This design was run with modified .lib files in place of the original ASAP7 PDK's. Gate delays, capacitances and power were changed (see the excerpt below), so these are not the results of the original ASAP7. The PDK's .lef, .gds and wire RC files are unchanged.

## config.mk

```make
export PLATFORM = asap7
export DESIGN_NAME = rca_word_sequencer
export DESIGN_NICKNAME = d
export VERILOG_FILES = /design/src/rtl/rca_pkg.sv /design/src/rtl/ripple_carry_adder.sv /design/src/rtl/rca_word_sequencer.sv
export SDC_FILE = /design/constraint.sdc
export NUM_CORES = 1
export LEC_CHECK = 0
export ABC_AREA = 1
export BC_NLDM_LIB_FILES = /design/modified/asap7sc7p5t_AO_RVT_FF_nldm_211120.lib /design/modified/asap7sc7p5t_INVBUF_RVT_FF_nldm_220122.lib /design/modified/asap7sc7p5t_OA_RVT_FF_nldm_211120.lib /design/modified/asap7sc7p5t_SIMPLE_RVT_FF_nldm_211120.lib /design/modified/asap7sc7p5t_SEQ_RVT_FF_nldm_220123.lib
export BUFFER_PORTS_ARGS = -buffer_cell BUFx4_ASAP7_75t_R
export CAP_MARGIN = 15
export CORE_MARGIN = 1.2
export CORE_UTILIZATION = 57
export CORNER = BC
export CTS_BUF_LIST = BUFx16f_ASAP7_75t_R
export DETAILED_ROUTE_END_ITERATION = 16
export PLACE_DENSITY = 0.9
export SLEW_MARGIN = 10
export SYNTH_ARGS = -nofsm -noshare
export SYNTH_HDL_FRONTEND = slang
export SYNTH_SLANG_ARGS = --single-unit
```

## constraint.sdc

```tcl
# times in ps, capacitances in fF
create_clock -name clk -period 400 [get_ports clk]
set_clock_uncertainty 15 [all_clocks]
set_input_delay 80 -clock clk [delete_from_list [all_inputs] [get_ports clk]]
set_output_delay 80 -clock clk [all_outputs]
set_load 1 [all_outputs]
```

## src/rtl/rca_pkg.sv

```systemverilog
// Shared constants for the nibble-serial adder: FSM encodings and the width
// of the reused 4-bit ripple-carry adder.
package rca_pkg;

  localparam int NIB_W = 4;

  localparam logic [1:0] IDLE = 2'd0;
  localparam logic [1:0] ADD  = 2'd1;
  localparam logic [1:0] HOLD = 2'd2;

endpackage

```

## src/rtl/ripple_carry_adder.sv

```systemverilog
// Existing 4-bit ripple-carry adder, purely combinational.
module ripple_carry_adder
  import rca_pkg::*;
(
  input  logic [NIB_W-1:0] a,
  input  logic [NIB_W-1:0] b,
  input  logic             cin,
  output logic [NIB_W-1:0] s,
  output logic             cout
);

  logic carry;

  always_comb begin
    s     = '0;
    carry = cin;
    for (int i = 0; i < NIB_W; i++) begin
      s[i]  = a[i] ^ b[i] ^ carry;
      carry = (a[i] & b[i]) | (carry & (a[i] ^ b[i]));
    end
    cout = carry;
  end

endmodule

```

## src/rtl/rca_word_sequencer.sv

```systemverilog
// Word-wide adder built by stepping one 4-bit ripple-carry adder over the
// operand nibbles, LSB first, with the carry registered between steps.
module rca_word_sequencer
  import rca_pkg::*;
#(
  parameter int WORD_W = 16
) (
  input  logic              clk,
  input  logic              rst_n,
  input  logic              in_valid,
  output logic              in_ready,
  input  logic [WORD_W-1:0] a,
  input  logic [WORD_W-1:0] b,
  input  logic              cin,
  output logic              out_valid,
  input  logic              out_ready,
  output logic [WORD_W-1:0] sum,
  output logic              cout,
  output logic              busy
);

  localparam int NUM_NIB = WORD_W / NIB_W;
  localparam int IDX_W   = (NUM_NIB > 1) ? $clog2(NUM_NIB) : 1;

  logic [1:0]        state;
  logic [IDX_W-1:0]  nib_idx;
  logic              carry_q;
  logic [WORD_W-1:0] a_q;
  logic [WORD_W-1:0] b_q;

  logic [NIB_W-1:0]  add_a;
  logic [NIB_W-1:0]  add_b;
  logic [NIB_W-1:0]  add_s;
  logic              add_co;
  logic              last_nib;

  assign add_a    = a_q[nib_idx*NIB_W +: NIB_W];
  assign add_b    = b_q[nib_idx*NIB_W +: NIB_W];
  assign last_nib = (nib_idx == IDX_W'(NUM_NIB - 1));

  ripple_carry_adder u_rca (
    .a    (add_a),
    .b    (add_b),
    .cin  (carry_q),
    .s    (add_s),
    .cout (add_co)
  );

  // Handshake flags decode from state alone; in_ready is also held low during reset.
  assign in_ready  = rst_n && (state == IDLE);
  assign out_valid = (state == HOLD);
  assign busy      = (state == ADD) || (state == HOLD);

  always_ff @(posedge clk) begin
    if (!rst_n) begin
      state   <= IDLE;
      nib_idx <= '0;
      carry_q <= 1'b0;
      a_q     <= '0;
      b_q     <= '0;
      sum     <= '0;
      cout    <= 1'b0;
    end else begin
      case (state)
        IDLE: begin
          if (in_valid) begin
            a_q     <= a;
            b_q     <= b;
            carry_q <= cin;
            nib_idx <= '0;
            sum     <= '0;
            cout    <= 1'b0;
            state   <= ADD;
          end
        end
        ADD: begin
          sum[nib_idx*NIB_W +: NIB_W] <= add_s;
          carry_q                     <= add_co;
          if (last_nib) begin
            cout  <= add_co;
            state <= HOLD;
          end else begin
            nib_idx <= nib_idx + 1'b1;
          end
        end
        HOLD: begin
          if (out_ready) begin
            state   <= IDLE;
            nib_idx <= '0;
          end
        end
        default: state <= IDLE;
      endcase
    end
  end

endmodule

```

## asap7_excerpts/config.mk

```make
# From asap7/config.mk (excerpt)
# A value set with ?= is a default, which the design's own settings replace.
export DONT_USE_CELLS          = *x1p*_ASAP7* *xp*_ASAP7*
export DONT_USE_CELLS          += SDF* ICG*
export MIN_ROUTING_LAYER       ?= M2
export MIN_CLK_ROUTING_LAYER   ?= M4
export MAX_ROUTING_LAYER       ?= M7
```

## asap7_excerpts/tech.lef

```lef
# From asap7/lef/asap7_tech_1x_201209.lef (excerpt)
LAYER M1
  TYPE ROUTING ;
  DIRECTION VERTICAL ;
  PITCH 0.036 ;
  WIDTH 0.018 ;
END M1
LAYER M2
  TYPE ROUTING ;
  DIRECTION HORIZONTAL ;
  WIDTH 0.018 ;
  PITCH 0.045 0.036 ;
END M2
LAYER M3
  TYPE ROUTING ;
  DIRECTION VERTICAL ;
  PITCH 0.036 ;
  WIDTH 0.018 ;
END M3
LAYER M4
  TYPE ROUTING ;
  DIRECTION HORIZONTAL ;
  PITCH 0.048 ;
  WIDTH 0.024 ;
END M4
LAYER M5
  TYPE ROUTING ;
  DIRECTION VERTICAL ;
  PITCH 0.048 ;
  WIDTH 0.024 ;
END M5
LAYER M6
  TYPE ROUTING ;
  DIRECTION HORIZONTAL ;
  PITCH 0.064 ;
  WIDTH 0.032 ;
END M6
LAYER M7
  TYPE ROUTING ;
  DIRECTION VERTICAL ;
  PITCH 0.064 ;
  WIDTH 0.032 ;
  TYPE ROUTING ;
  DIRECTION VERTICAL ;
END M7
# From asap7/lef/asap7sc7p5t_28_R_1x_220121a.lef (excerpt)
SITE asap7sc7p5t
  CLASS CORE ;
  SIZE 0.054 BY 0.270 ;
END asap7sc7p5t
```

## asap7_excerpts/setRC.tcl

```tcl
# From asap7/setRC.tcl (excerpt)
# kohm/um and fF/um, for estimates until the routed wires are extracted.
set_layer_rc -layer M2 -resistance 4.62311E-02 -capacitance 1.84542E-01
set_layer_rc -layer M3 -resistance 3.63251E-02 -capacitance 1.53955E-01
set_layer_rc -layer M4 -resistance 2.03083E-02 -capacitance 1.89434E-01
set_layer_rc -layer M5 -resistance 1.93005E-02 -capacitance 1.71593E-01
set_layer_rc -layer M6 -resistance 1.18619E-02 -capacitance 1.76146E-01
set_layer_rc -layer M7 -resistance 1.25311E-02 -capacitance 1.47030E-01
set_wire_rc -signal -resistance 3.23151E-02 -capacitance 1.73323E-01
set_wire_rc -clock -resistance 5.13971E-02 -capacitance 1.44549E-01
```

## asap7_excerpts/modified/cells.lib

```liberty
/* modified .lib (not the original values) */
/* An excerpt, not the whole library; the values are the modified ones that the flow read. It holds,
   for a selection of cell families, the type with the most instances after synthesis. Some cells of
   the worst setup path after synthesis are included. Some of that path's arcs have their delay
   table, with only the index points near the path's slews and loads. Where several tables fit an
   arc's edges, the slowest sets its delay; tables that set no delay on this path are left out.
   Further tables are examples, with their first few index points only. All files have the units and
   conditions of the first. Everything else is left out. */
/* /design/modified/asap7sc7p5t_AO_RVT_FF_nldm_211120.lib (modified) */
library (asap7sc7p5t_AO_RVT_FF_nldm_211120) {
  delay_model : table_lookup;
  capacitive_load_unit (1,ff);
  leakage_power_unit : "1pW";
  time_unit : "1ps";
  voltage_unit : "1V";
  nom_voltage : 0.77;
  lu_table_template (delay_template_7x7_x1) {
    variable_1 : input_net_transition;
    variable_2 : total_output_net_capacitance;
  }
  cell (AO21x1_ASAP7_75t_R) {
    area : 0.08748;
    leakage_power () {
      value : 157.469;
    }
    pin (Y) {
      direction : output;
      function : "(A1 * A2) + (B)";
      max_capacitance : 46.08;
      timing () {
        related_pin : "A1";
        timing_sense : positive_unate;
        timing_type : combinational;
        cell_rise (delay_template_7x7_x1) {
          index_1 ("5, 10");
          index_2 ("0.72, 1.44, 2.88");
          values ( \
            "14.0283, 16.6162, 21.2515", \
            "15.0271, 17.6193, 22.2485" \
          );
        }
      }
    }
    pin (A1) {
      direction : input;
      capacitance : 0.663409;
      rise_capacitance : 0.663409;
      fall_capacitance : 0.654409;
    }
    pin (A2) {
      direction : input;
      capacitance : 0.678565;
      rise_capacitance : 0.678565;
      fall_capacitance : 0.678381;
    }
    pin (B) {
      direction : input;
      capacitance : 0.678875;
      rise_capacitance : 0.670695;
      fall_capacitance : 0.678875;
    }
  }
}
/* /design/modified/asap7sc7p5t_INVBUF_RVT_FF_nldm_220122.lib (modified) */
library (asap7sc7p5t_INVBUF_RVT_FF_nldm_211120) {
  lu_table_template (delay_template_7x7_x1) {
    variable_1 : input_net_transition;
    variable_2 : total_output_net_capacitance;
  }
  cell (BUFx2_ASAP7_75t_R) {
    area : 0.0729;
    leakage_power () {
      value : 209.618;
    }
    pin (Y) {
      direction : output;
      function : "A";
      max_capacitance : 92.16;
      timing () {
        related_pin : "A";
        timing_sense : positive_unate;
        timing_type : combinational;
        cell_rise (delay_template_7x7_x1) {
          index_1 ("5, 10");
          index_2 ("1.44, 2.88");
          values ( \
            "14.1163, 16.6604", \
            "15.8125, 18.3501" \
          );
        }
      }
    }
    pin (A) {
      direction : input;
      capacitance : 0.490486;
      rise_capacitance : 0.490486;
      fall_capacitance : 0.4902;
    }
  }
  cell (INVx1_ASAP7_75t_R) {
    area : 0.04374;
    leakage_power () {
      value : 43.0534;
    }
    pin (Y) {
      direction : output;
      function : "!A";
      max_capacitance : 46.08;
      timing () {
        related_pin : "A";
        timing_sense : negative_unate;
        timing_type : combinational;
        cell_fall (delay_template_7x7_x1) {
          index_1 ("20, 40");
          index_2 ("0.72, 1.44, 2.88, 5.76");
          values ( \
            "7.81347, 10.6682, 15.0768, 22.3117", \
            "9.81857, 13.6675, 19.629, 28.6124" \
          );
        }
      }
    }
    pin (A) {
      direction : input;
      capacitance : 0.608507;
      rise_capacitance : 0.608473;
      fall_capacitance : 0.608507;
    }
  }
}
/* /design/modified/asap7sc7p5t_OA_RVT_FF_nldm_211120.lib (modified) */
library (asap7sc7p5t_OA_RVT_FF_nldm_211120) {
  lu_table_template (delay_template_7x7_x1) {
    variable_1 : input_net_transition;
    variable_2 : total_output_net_capacitance;
  }
  power_lut_template (power_template_7x7_x1) {
    variable_1 : input_transition_time;
    variable_2 : total_output_net_capacitance;
  }
  cell (OA22x2_ASAP7_75t_R) {
    area : 0.1458;
    pin (Y) {
      direction : output;
      function : "(A1 * B1) + (A1 * B2) + (A2 * B1) + (A2 * B2)";
      max_capacitance : 92.16;
      timing () {
        related_pin : "A2";
        timing_sense : positive_unate;
        timing_type : combinational;
        when : "(!A1 * B1 * !B2)";
        cell_rise (delay_template_7x7_x1) {
          index_1 ("10, 20, 40");
          index_2 ("1.44, 2.88");
          values ( \
            "14.7979, 16.9021", \
            "17.1158, 19.2478", \
            "20.5828, 22.7616" \
          );
        }
      }
    }
    pin (A1) {
      direction : input;
      capacitance : 0.488651;
      rise_capacitance : 0.482535;
      fall_capacitance : 0.488651;
    }
    pin (A2) {
      direction : input;
      capacitance : 0.519673;
      rise_capacitance : 0.51943;
      fall_capacitance : 0.519673;
    }
    pin (B1) {
      direction : input;
      capacitance : 0.450562;
      rise_capacitance : 0.450562;
      fall_capacitance : 0.450286;
    }
    pin (B2) {
      direction : input;
      capacitance : 0.494565;
      rise_capacitance : 0.494565;
      fall_capacitance : 0.489297;
    }
  }
  cell (OAI21x1_ASAP7_75t_R) {
    area : 0.11664;
    leakage_power () {
      value : 226.189;
    }
    pin (Y) {
      direction : output;
      function : "(!A1 * !A2) + (!B)";
      max_capacitance : 46.08;
      timing () {
        related_pin : "B";
        timing_sense : negative_unate;
        timing_type : combinational;
        when : "(!A1 * A2)";
        cell_fall (delay_template_7x7_x1) {
          index_1 ("5, 10");
          index_2 ("0.72, 1.44, 2.88");
          values ( \
            "5.38863, 6.67626, 9.14861", \
            "6.53865, 7.86849, 10.3301" \
          );
        }
      }
      internal_power () {
        related_pin : "B";
        when : "(!A1 * A2)";
        rise_power (power_template_7x7_x1) {
          index_1 ("5, 10");
          index_2 ("0.72, 1.44");
          values ( \
            "0.63663, 0.64894", \
            "0.621882, 0.62931" \
          );
        }
      }
    }
    pin (A1) {
      direction : input;
      capacitance : 0.991368;
      rise_capacitance : 0.991368;
      fall_capacitance : 0.979936;
    }
    pin (A2) {
      direction : input;
      capacitance : 0.863136;
      rise_capacitance : 0.862088;
      fall_capacitance : 0.863136;
    }
    pin (B) {
      direction : input;
      capacitance : 1.10311;
      rise_capacitance : 1.10262;
      fall_capacitance : 1.10311;
    }
  }
}
/* /design/modified/asap7sc7p5t_SIMPLE_RVT_FF_nldm_211120.lib (modified) */
library (asap7sc7p5t_SIMPLE_RVT_FF_nldm_250407) {
  lu_table_template (delay_template_7x7) {
    variable_1 : input_net_transition;
    variable_2 : total_output_net_capacitance;
  }
  power_lut_template (power_template_7x7) {
    variable_1 : input_transition_time;
    variable_2 : total_output_net_capacitance;
  }
  cell (FAx1_ASAP7_75t_R) {
    area : 0.20412;
    cell_leakage_power : 351.941;
    leakage_power () {
      value : 351.941;
    }
    pin (CON) {
      direction : output;
      function : "(!A * !B) + (!A * !CI) + (!B * !CI)";
      max_capacitance : 46.08;
    }
    pin (SN) {
      direction : output;
      function : "(A * B * !CI) + (A * !B * CI) + (!A * B * CI) + (!A * !B * !CI)";
      max_capacitance : 46.08;
      timing () {
        related_pin : "A";
        timing_sense : positive_unate;
        timing_type : combinational;
        when : "(B * !CI)";
        cell_fall (delay_template_7x7) {
          index_1 ("10, 20");
          index_2 ("2.88, 5.76");
          values ( \
            "49.1947, 80.9375", \
            "51.3857, 83.1596" \
          );
        }
      }
    }
    pin (A) {
      direction : input;
      capacitance : 1.51203;
      rise_capacitance : 1.51203;
      fall_capacitance : 1.51064;
    }
    pin (B) {
      direction : input;
      capacitance : 1.65907;
      rise_capacitance : 1.65665;
      fall_capacitance : 1.65907;
    }
    pin (CI) {
      direction : input;
      capacitance : 1.22195;
      rise_capacitance : 1.22029;
      fall_capacitance : 1.22195;
    }
  }
  cell (NAND2x1_ASAP7_75t_R) {
    area : 0.08748;
    cell_leakage_power : 140.204;
    leakage_power () {
      value : 140.204;
    }
    pin (Y) {
      direction : output;
      function : "(!A) + (!B)";
      max_capacitance : 46.08;
      internal_power () {
        related_pin : "B";
        rise_power (power_template_7x7) {
          index_1 ("5, 10, 20");
          index_2 ("0.72, 1.44, 2.88");
          values ( \
            "0.261582, 0.285994, 0.30833", \
            "0.238578, 0.259758, 0.284393", \
            "0.230446, 0.243116, 0.260114" \
          );
        }
      }
    }
    pin (A) {
      direction : input;
      capacitance : 0.895553;
      rise_capacitance : 0.895553;
      fall_capacitance : 0.867607;
    }
    pin (B) {
      direction : input;
      capacitance : 0.896856;
      rise_capacitance : 0.89552;
      fall_capacitance : 0.896856;
    }
  }
  cell (NAND2x2_ASAP7_75t_R) {
    area : 0.1458;
    pin (Y) {
      direction : output;
      function : "(!A) + (!B)";
      max_capacitance : 92.16;
      timing () {
        related_pin : "B";
        timing_sense : negative_unate;
        timing_type : combinational;
        cell_rise (delay_template_7x7) {
          index_1 ("20, 40");
          index_2 ("5.76, 11.52");
          values ( \
            "19.6823, 28.5099", \
            "25.9316, 36.2781" \
          );
        }
      }
    }
    pin (A) {
      direction : input;
      capacitance : 1.74224;
      rise_capacitance : 1.74224;
      fall_capacitance : 1.69004;
    }
    pin (B) {
      direction : input;
      capacitance : 1.84406;
      rise_capacitance : 1.8409;
      fall_capacitance : 1.84406;
    }
  }
  cell (NAND3x1_ASAP7_75t_R) {
    area : 0.16038;
    pin (Y) {
      direction : output;
      function : "(!A) + (!B) + (!C)";
      max_capacitance : 46.08;
      timing () {
        related_pin : "B";
        timing_sense : negative_unate;
        timing_type : combinational;
        cell_fall (delay_template_7x7) {
          index_1 ("20, 40");
          index_2 ("0.72, 1.44, 2.88");
          values ( \
            "9.69845, 11.8139, 15.5799", \
            "11.2958, 14.0021, 18.5975" \
          );
        }
      }
    }
    pin (A) {
      direction : input;
      capacitance : 1.17916;
      rise_capacitance : 1.1755;
      fall_capacitance : 1.17916;
    }
    pin (B) {
      direction : input;
      capacitance : 1.14703;
      rise_capacitance : 1.14703;
      fall_capacitance : 1.10978;
    }
    pin (C) {
      direction : input;
      capacitance : 1.10673;
      rise_capacitance : 1.10673;
      fall_capacitance : 1.06548;
    }
  }
  cell (NOR2x1_ASAP7_75t_R) {
    area : 0.08748;
    cell_leakage_power : 65.1395;
    leakage_power () {
      value : 65.1395;
    }
    pin (Y) {
      direction : output;
      function : "(!A * !B)";
      max_capacitance : 46.08;
      timing () {
        related_pin : "A";
        timing_sense : negative_unate;
        timing_type : combinational;
        cell_rise (delay_template_7x7) {
          index_1 ("5, 10");
          index_2 ("0.72, 1.44, 2.88");
          values ( \
            "9.19834, 11.7593, 16.7682", \
            "10.8506, 13.4933, 18.5272" \
          );
        }
      }
    }
    pin (A) {
      direction : input;
      capacitance : 1.18749;
      rise_capacitance : 1.1475;
      fall_capacitance : 1.18749;
    }
    pin (B) {
      direction : input;
      capacitance : 1.20357;
      rise_capacitance : 1.20357;
      fall_capacitance : 1.20143;
    }
  }
  cell (OR2x2_ASAP7_75t_R) {
    area : 0.08748;
    cell_leakage_power : 151.655;
    leakage_power () {
      value : 151.655;
    }
    pin (Y) {
      direction : output;
      function : "(A) + (B)";
      max_capacitance : 92.16;
      timing () {
        related_pin : "A";
        timing_sense : positive_unate;
        timing_type : combinational;
        cell_rise (delay_template_7x7) {
          index_1 ("5, 10");
          index_2 ("1.44, 2.88, 5.76");
          values ( \
            "13.998, 16.3062, 20.3753", \
            "15.5275, 17.8297, 21.9063" \
          );
        }
      }
    }
    pin (A) {
      direction : input;
      capacitance : 0.608566;
      rise_capacitance : 0.595202;
      fall_capacitance : 0.608566;
    }
    pin (B) {
      direction : input;
      capacitance : 0.606365;
      rise_capacitance : 0.606365;
      fall_capacitance : 0.605759;
    }
  }
}
/* /design/modified/asap7sc7p5t_SEQ_RVT_FF_nldm_220123.lib (modified) */
library (asap7sc7p5t_SEQ_RVT_FF_nldm_220123) {
  lu_table_template (delay_template_7x7) {
    variable_1 : input_net_transition;
    variable_2 : total_output_net_capacitance;
  }
  power_lut_template (passive_power_template_7x1) {
    variable_1 : input_transition_time;
  }
  cell (DFFHQNx1_ASAP7_75t_R) {
    area : 0.2916;
    leakage_power () {
      value : 203.442;
    }
    pin (QN) {
      direction : output;
      function : "IQN";
      max_capacitance : 46.08;
      timing () {
        related_pin : "CLK";
        timing_sense : non_unate;
        timing_type : rising_edge;
        cell_rise (delay_template_7x7) {
          index_1 ("5, 10");
          index_2 ("5.76, 11.52");
          values ( \
            "58.8804, 77.0729", \
            "60.6586, 78.866" \
          );
        }
      }
    }
    pin (CLK) {
      direction : input;
      capacitance : 0.595091;
      rise_capacitance : 0.589892;
      fall_capacitance : 0.595091;
      internal_power () {
        when : "(!D * !QN)";
        fall_power (passive_power_template_7x1) {
          index_1 ("5, 10");
          values ( \
            "1.08761, 1.07883" \
          );
        }
      }
    }
    pin (D) {
      direction : input;
      capacitance : 0.708339;
      rise_capacitance : 0.708339;
      fall_capacitance : 0.705952;
    }
    ff (IQN,IQNN) {
      clocked_on : "CLK";
      next_state : "!D";
    }
  }
}
```

(results with the modified .lib)
The excerpt's cells in the synthesized netlist
{"lib_cell": "DFFHQNx1", "n": 54, "total_area_um2": 15.746}
{"lib_cell": "INVx1", "n": 44, "total_area_um2": 1.925}
{"lib_cell": "NAND2x1", "n": 43, "total_area_um2": 3.762}
{"lib_cell": "OAI21x1", "n": 35, "total_area_um2": 4.082}
{"lib_cell": "NOR2x1", "n": 29, "total_area_um2": 2.537}
{"lib_cell": "BUFx2", "n": 22, "total_area_um2": 1.604}
{"lib_cell": "OR2x2", "n": 8, "total_area_um2": 0.700}
{"lib_cell": "AO21x1", "n": 6, "total_area_um2": 0.525}
{"lib_cell": "NAND2x2", "n": 5, "total_area_um2": 0.729}
{"lib_cell": "OA22x2", "n": 5, "total_area_um2": 0.729}
{"lib_cell": "FAx1", "n": 4, "total_area_um2": 0.816}
{"lib_cell": "NAND3x1", "n": 4, "total_area_um2": 0.642}
{"lib_cell": "types not in the excerpt (14)", "n": 94, "total_area_um2": 10.731}
{"lib_cell": "total", "n": 353, "total_area_um2": 44.527}

Slew, load and delay along the worst setup path after synthesis
OpenSTA, ideal clock, no wires.
{"block": "synth_path_start", "path_type": "reg-to-reg", "launch_clk_at_ps": 0.0}
{"lib_cell": "DFFHQNx1", "pins": "CLK -> QN", "edge_in_out": "rise -> rise", "in_slew_ps": 0.0, "load_fF": 8.88, "cell_delay_ps": 67.0, "out_arrival_ps": 67.0}
{"lib_cell": "INVx5", "pins": "A -> Y", "edge_in_out": "rise -> fall", "in_slew_ps": 67.9, "load_fF": 9.69, "cell_delay_ps": 18.6, "out_arrival_ps": 85.5}
{"lib_cell": "NAND2x2", "pins": "B -> Y", "edge_in_out": "fall -> rise", "in_slew_ps": 24.4, "load_fF": 7.52, "cell_delay_ps": 23.9, "out_arrival_ps": 109.4}
{"lib_cell": "OA22x2", "pins": "A2 -> Y", "edge_in_out": "rise -> rise", "in_slew_ps": 32.6, "load_fF": 1.10, "cell_delay_ps": 18.8, "out_arrival_ps": 128.2}
{"lib_cell": "OAI21x1", "pins": "B -> Y", "edge_in_out": "rise -> fall", "in_slew_ps": 6.8, "load_fF": 0.61, "cell_delay_ps": 5.6, "out_arrival_ps": 133.8}
{"lib_cell": "INVx1", "pins": "A -> Y", "edge_in_out": "fall -> rise", "in_slew_ps": 7.8, "load_fF": 1.66, "cell_delay_ps": 9.1, "out_arrival_ps": 142.8}
{"lib_cell": "FAx1", "pins": "B -> CON", "edge_in_out": "rise -> fall", "in_slew_ps": 12.7, "load_fF": 1.22, "cell_delay_ps": 14.7, "out_arrival_ps": 157.5}
{"lib_cell": "FAx1", "pins": "CI -> CON", "edge_in_out": "fall -> rise", "in_slew_ps": 22.0, "load_fF": 0.61, "cell_delay_ps": 15.9, "out_arrival_ps": 173.4}
{"lib_cell": "INVx1", "pins": "A -> Y", "edge_in_out": "rise -> fall", "in_slew_ps": 23.8, "load_fF": 1.22, "cell_delay_ps": 10.3, "out_arrival_ps": 183.7}
{"lib_cell": "FAx1", "pins": "CI -> CON", "edge_in_out": "fall -> rise", "in_slew_ps": 12.4, "load_fF": 0.61, "cell_delay_ps": 13.4, "out_arrival_ps": 197.1}
{"lib_cell": "INVx1", "pins": "A -> Y", "edge_in_out": "rise -> fall", "in_slew_ps": 21.8, "load_fF": 1.51, "cell_delay_ps": 11.2, "out_arrival_ps": 208.3}
{"lib_cell": "FAx1", "pins": "A -> SN", "edge_in_out": "fall -> fall", "in_slew_ps": 13.4, "load_fF": 4.17, "cell_delay_ps": 64.2, "out_arrival_ps": 272.5}
{"lib_cell": "INVx1", "pins": "A -> Y", "edge_in_out": "fall -> rise", "in_slew_ps": 55.9, "load_fF": 1.15, "cell_delay_ps": 16.5, "out_arrival_ps": 289.0}
{"lib_cell": "NAND3x1", "pins": "B -> Y", "edge_in_out": "rise -> fall", "in_slew_ps": 20.2, "load_fF": 1.10, "cell_delay_ps": 10.8, "out_arrival_ps": 299.8}
{"lib_cell": "OAI21x1", "pins": "B -> Y", "edge_in_out": "fall -> rise", "in_slew_ps": 15.5, "load_fF": 0.90, "cell_delay_ps": 6.0, "out_arrival_ps": 305.8}
{"lib_cell": "NAND2x1", "pins": "B -> Y", "edge_in_out": "rise -> fall", "in_slew_ps": 12.3, "load_fF": 1.18, "cell_delay_ps": 8.8, "out_arrival_ps": 314.6}
{"lib_cell": "INVx2", "pins": "A -> Y", "edge_in_out": "fall -> rise", "in_slew_ps": 12.9, "load_fF": 0.71, "cell_delay_ps": 5.9, "out_arrival_ps": 320.5}
{"block": "synth_path_end", "arrival_ps": 320.5, "t_required_ps": 367.9, "path_slack_ps": 47.4}

(results with the modified .lib)
==> metrics.txt <==
Syn Nets 394; Synth Cell Area 44.5 um^2; slew margin rel. 53.8%; # IOs 57; fraction of layout cells with a size suffix above 1 38.9%; maximum clock path buffer count 2; worst hold slack 34.4 ps; fmax 2.74 GHz; status finished clean; Worst EP arrival 378 ps; Root Buffer BUFx16f; ratio of total power to cell area 14600 mW/mm^2; Final setup viols 0; 1st-pass router iterations 2; Vias 2645; Syn Inst Count 353; Crit path buffers/inverters 7; Routed WL 698 um; Post-route DRC 0; antenna cells 0; sequential area share after synthesis 35.4%; Area growth, synth to finish 10.9%; cell repeated most along the worst path INVx1; MaxCap Viol Count 0; vias in the first global route 2675; Tmin final 365 ps; DRT iter0 DRCs 47; Slowest Stage Delay on Critical Path 71 ps; Hold Violations, Final 0; CP top delay family adder cells; CTS Buf Count 5; Die W 11.2 um; Fill cells 408; leakage 59.7 nW; Distinct cells, synth 26; yosys warns 1; #FFs+latches synth 54; Final nets 415; Critical Path RT 412 ps; Initial Utilization 58.9%; final cycle utilization of the critical path 91.3%; Routability Congestion 0.537; CTS sink cnt 54; peak supply drop 6460 uV; HPWL after DPL 534 um; Synth area leaders DFFHQNx1 35%, OAI21x1 9.2%, NAND2x1 8.4%, OA211x2 8.4%, NOR2x1 5.7%; post-synth top area share 35.4%; Place WS 34.0 ps; worst-path cell chain BUFx3, NOR2x1, AO21x1, INVx1, OAI21x1, INVx1, FAx1, FAx1, INVx1, FAx1, INVx1, FAx1, INVx1, NAND3x1, OAI21x1, NAND2x1, INVx2; largest net degree at the start of global routing 52; Crit. End Element register; post-layout worst setup margin 34.9 ps; Tot Pwr 0.723 mW; startpoint types register; Die Y-Extent 11.2 um; Worst Path Class, Setup reg -> reg; Mapped Avg Cell Area 0.126 um^2; die area 126 um^2; Max FO, Critical Path 10; Worst-Skew Late Latency 35 ps; TNS Setup 0 ps; Via density 6.03; Crit-path slowest cell FAx1; Worst Max-Slew Pin Slew 148 ps; total grt overflow 0; global-route wire length before repair 1.19 mm; Rows 32; overall routing resource usage 7.13%; IO Port Bufs 56; Worst-path clk slew 11 ps; post-CTS setup repair buffer count 0; area of the core 75.6 um^2; CTS hold repair buffers 0; unrepaired setup endpoints after global routing false; Slew Viols, Final 0; H-tree levels 2; routed len/inst 1.59 um; Synth area leader DFFHQNx1; Post-DRT Antenna Nets 0; CTS tree done; # resized after CTS 0; Hold Crit Class reg -> reg
[worst min-delay path, cell delays in order, from the launching register on]
cell      delay, ps
DFFHQNx1         44
OAI21x1           6
NAND2x1           8
INVx2             5
[per-stage QoR]
stage | utilization (%) | area (um^2) | std cells
finish | 65.3 | 49.4 | 439
global route | 65.3 | 49.4 | 439
CTS | 65.3 | 49.4 | 439
detailed placement | 63.0 | 47.6 | 431
global placement | 63.0 | 47.6 | 431
floorplan | - | 44.5 | 353
[placed cells by master, fill, tap and decap left out, types with 2 or more instances in the layout]
master,Yosys,routed
AO21x1,6,6
AOI21x1,3,3
BUFx16f,0,5
BUFx3,7,7
BUFx4,0,56
DFFHQNx1,54,54
FAx1,4,4
INVx1,44,45
INVx2,17,18
INVx3,2,3
INVx5,2,2
NAND2x1,43,43
NAND2x2,5,5
NAND3x1,4,4
NOR2x1,29,29
NOR2x2,3,3
OA211x2,32,32
OA22x2,5,5
OAI21x1,35,35
OAI22x1,6,6
OR2x2,8,8
[where the power goes]
part           switching (mW)  internal [mW]  total, mW
clock network          0.0801          0.175      0.255
logic                  0.0551         0.0721      0.127
registers              0.0105          0.330      0.341
[metal layers]
layer | vias to the layer above | track usage (%) | wire (um)
M6 | 0 | 0 | 0
M3 | 129 | 13.7 | 328
M2 | 1376 | 16.2 | 269
M4 | 28 | 2.79 | 74
M1 | 1112 | - | -
M5 | 0 | 2.16 | 25
M7 | - | 0 | 0
[Yosys cell counts]
cell      count
OR2x6         1
INVx1        44
AO21x1        6
AOI21x1       3
DFFHQNx1     54
INVx2        17
BUFx3         7
BUFx4f        3
BUFx5         1
BUFx2        22
NAND2x1      43
OAI22x1       6
BUFx12f       1
NAND3x1       4
NAND2x2       5
INVx3         2
BUFx6f       15
NOR2x1       29
FAx1          4
OR2x2         8
INVx5         2
OA211x2      32
NOR2x2        3
NAND3x2       1
OA22x2        5
OAI21x1      35
[registers in the layout (all words and copies together) (netlist names)]
| name | count |
|---|---|
| state | 2 |
| a_q | 16 |
| carry_q | 1 |
| cout | 1 |
| nib_idx | 2 |
| b_q | 16 |
| sum | 16 |
[cell type report]
type | count | area [um^2] | area share, %
Clock inverter | 3 | 0.175 | 0.354
Multi-Input combinational cell | 185 | 20.4 | 41.3
Clock buffer | 5 | 1.60 | 3.25
Inverter | 65 | 3.27 | 6.62
Timing Repair Buffer | 63 | 6.33 | 12.8
Sequential cell | 54 | 15.7 | 31.9
Tap cell | 64 | 1.87 | 3.78
[worst paths after layout]
check,from,end,slack (ps),cells past startpoint
worst max register to register,nib_idx[0]$_SDFFE_PN0P_,sum[15]$_SDFFE_PN0P_,35,17
worst min register to register,sum[14]$_SDFFE_PN0P_,sum[14]$_SDFFE_PN0P_,34,3
worst min-delay path,sum[14]$_SDFFE_PN0P_,sum[14]$_SDFFE_PN0P_,34,3
worst max-delay path,nib_idx[0]$_SDFFE_PN0P_,sum[15]$_SDFFE_PN0P_,35,17
[logic make-up after synthesis]
kind of cell	share of synthesized area [%]
buffers and inverters	18.9
DFF	35.4
and+or+nand+nor	20.8
adders and majority gates	1.83
AOI/OAI and AO/OA	23.1
Power figures use the tool's default switching activity.
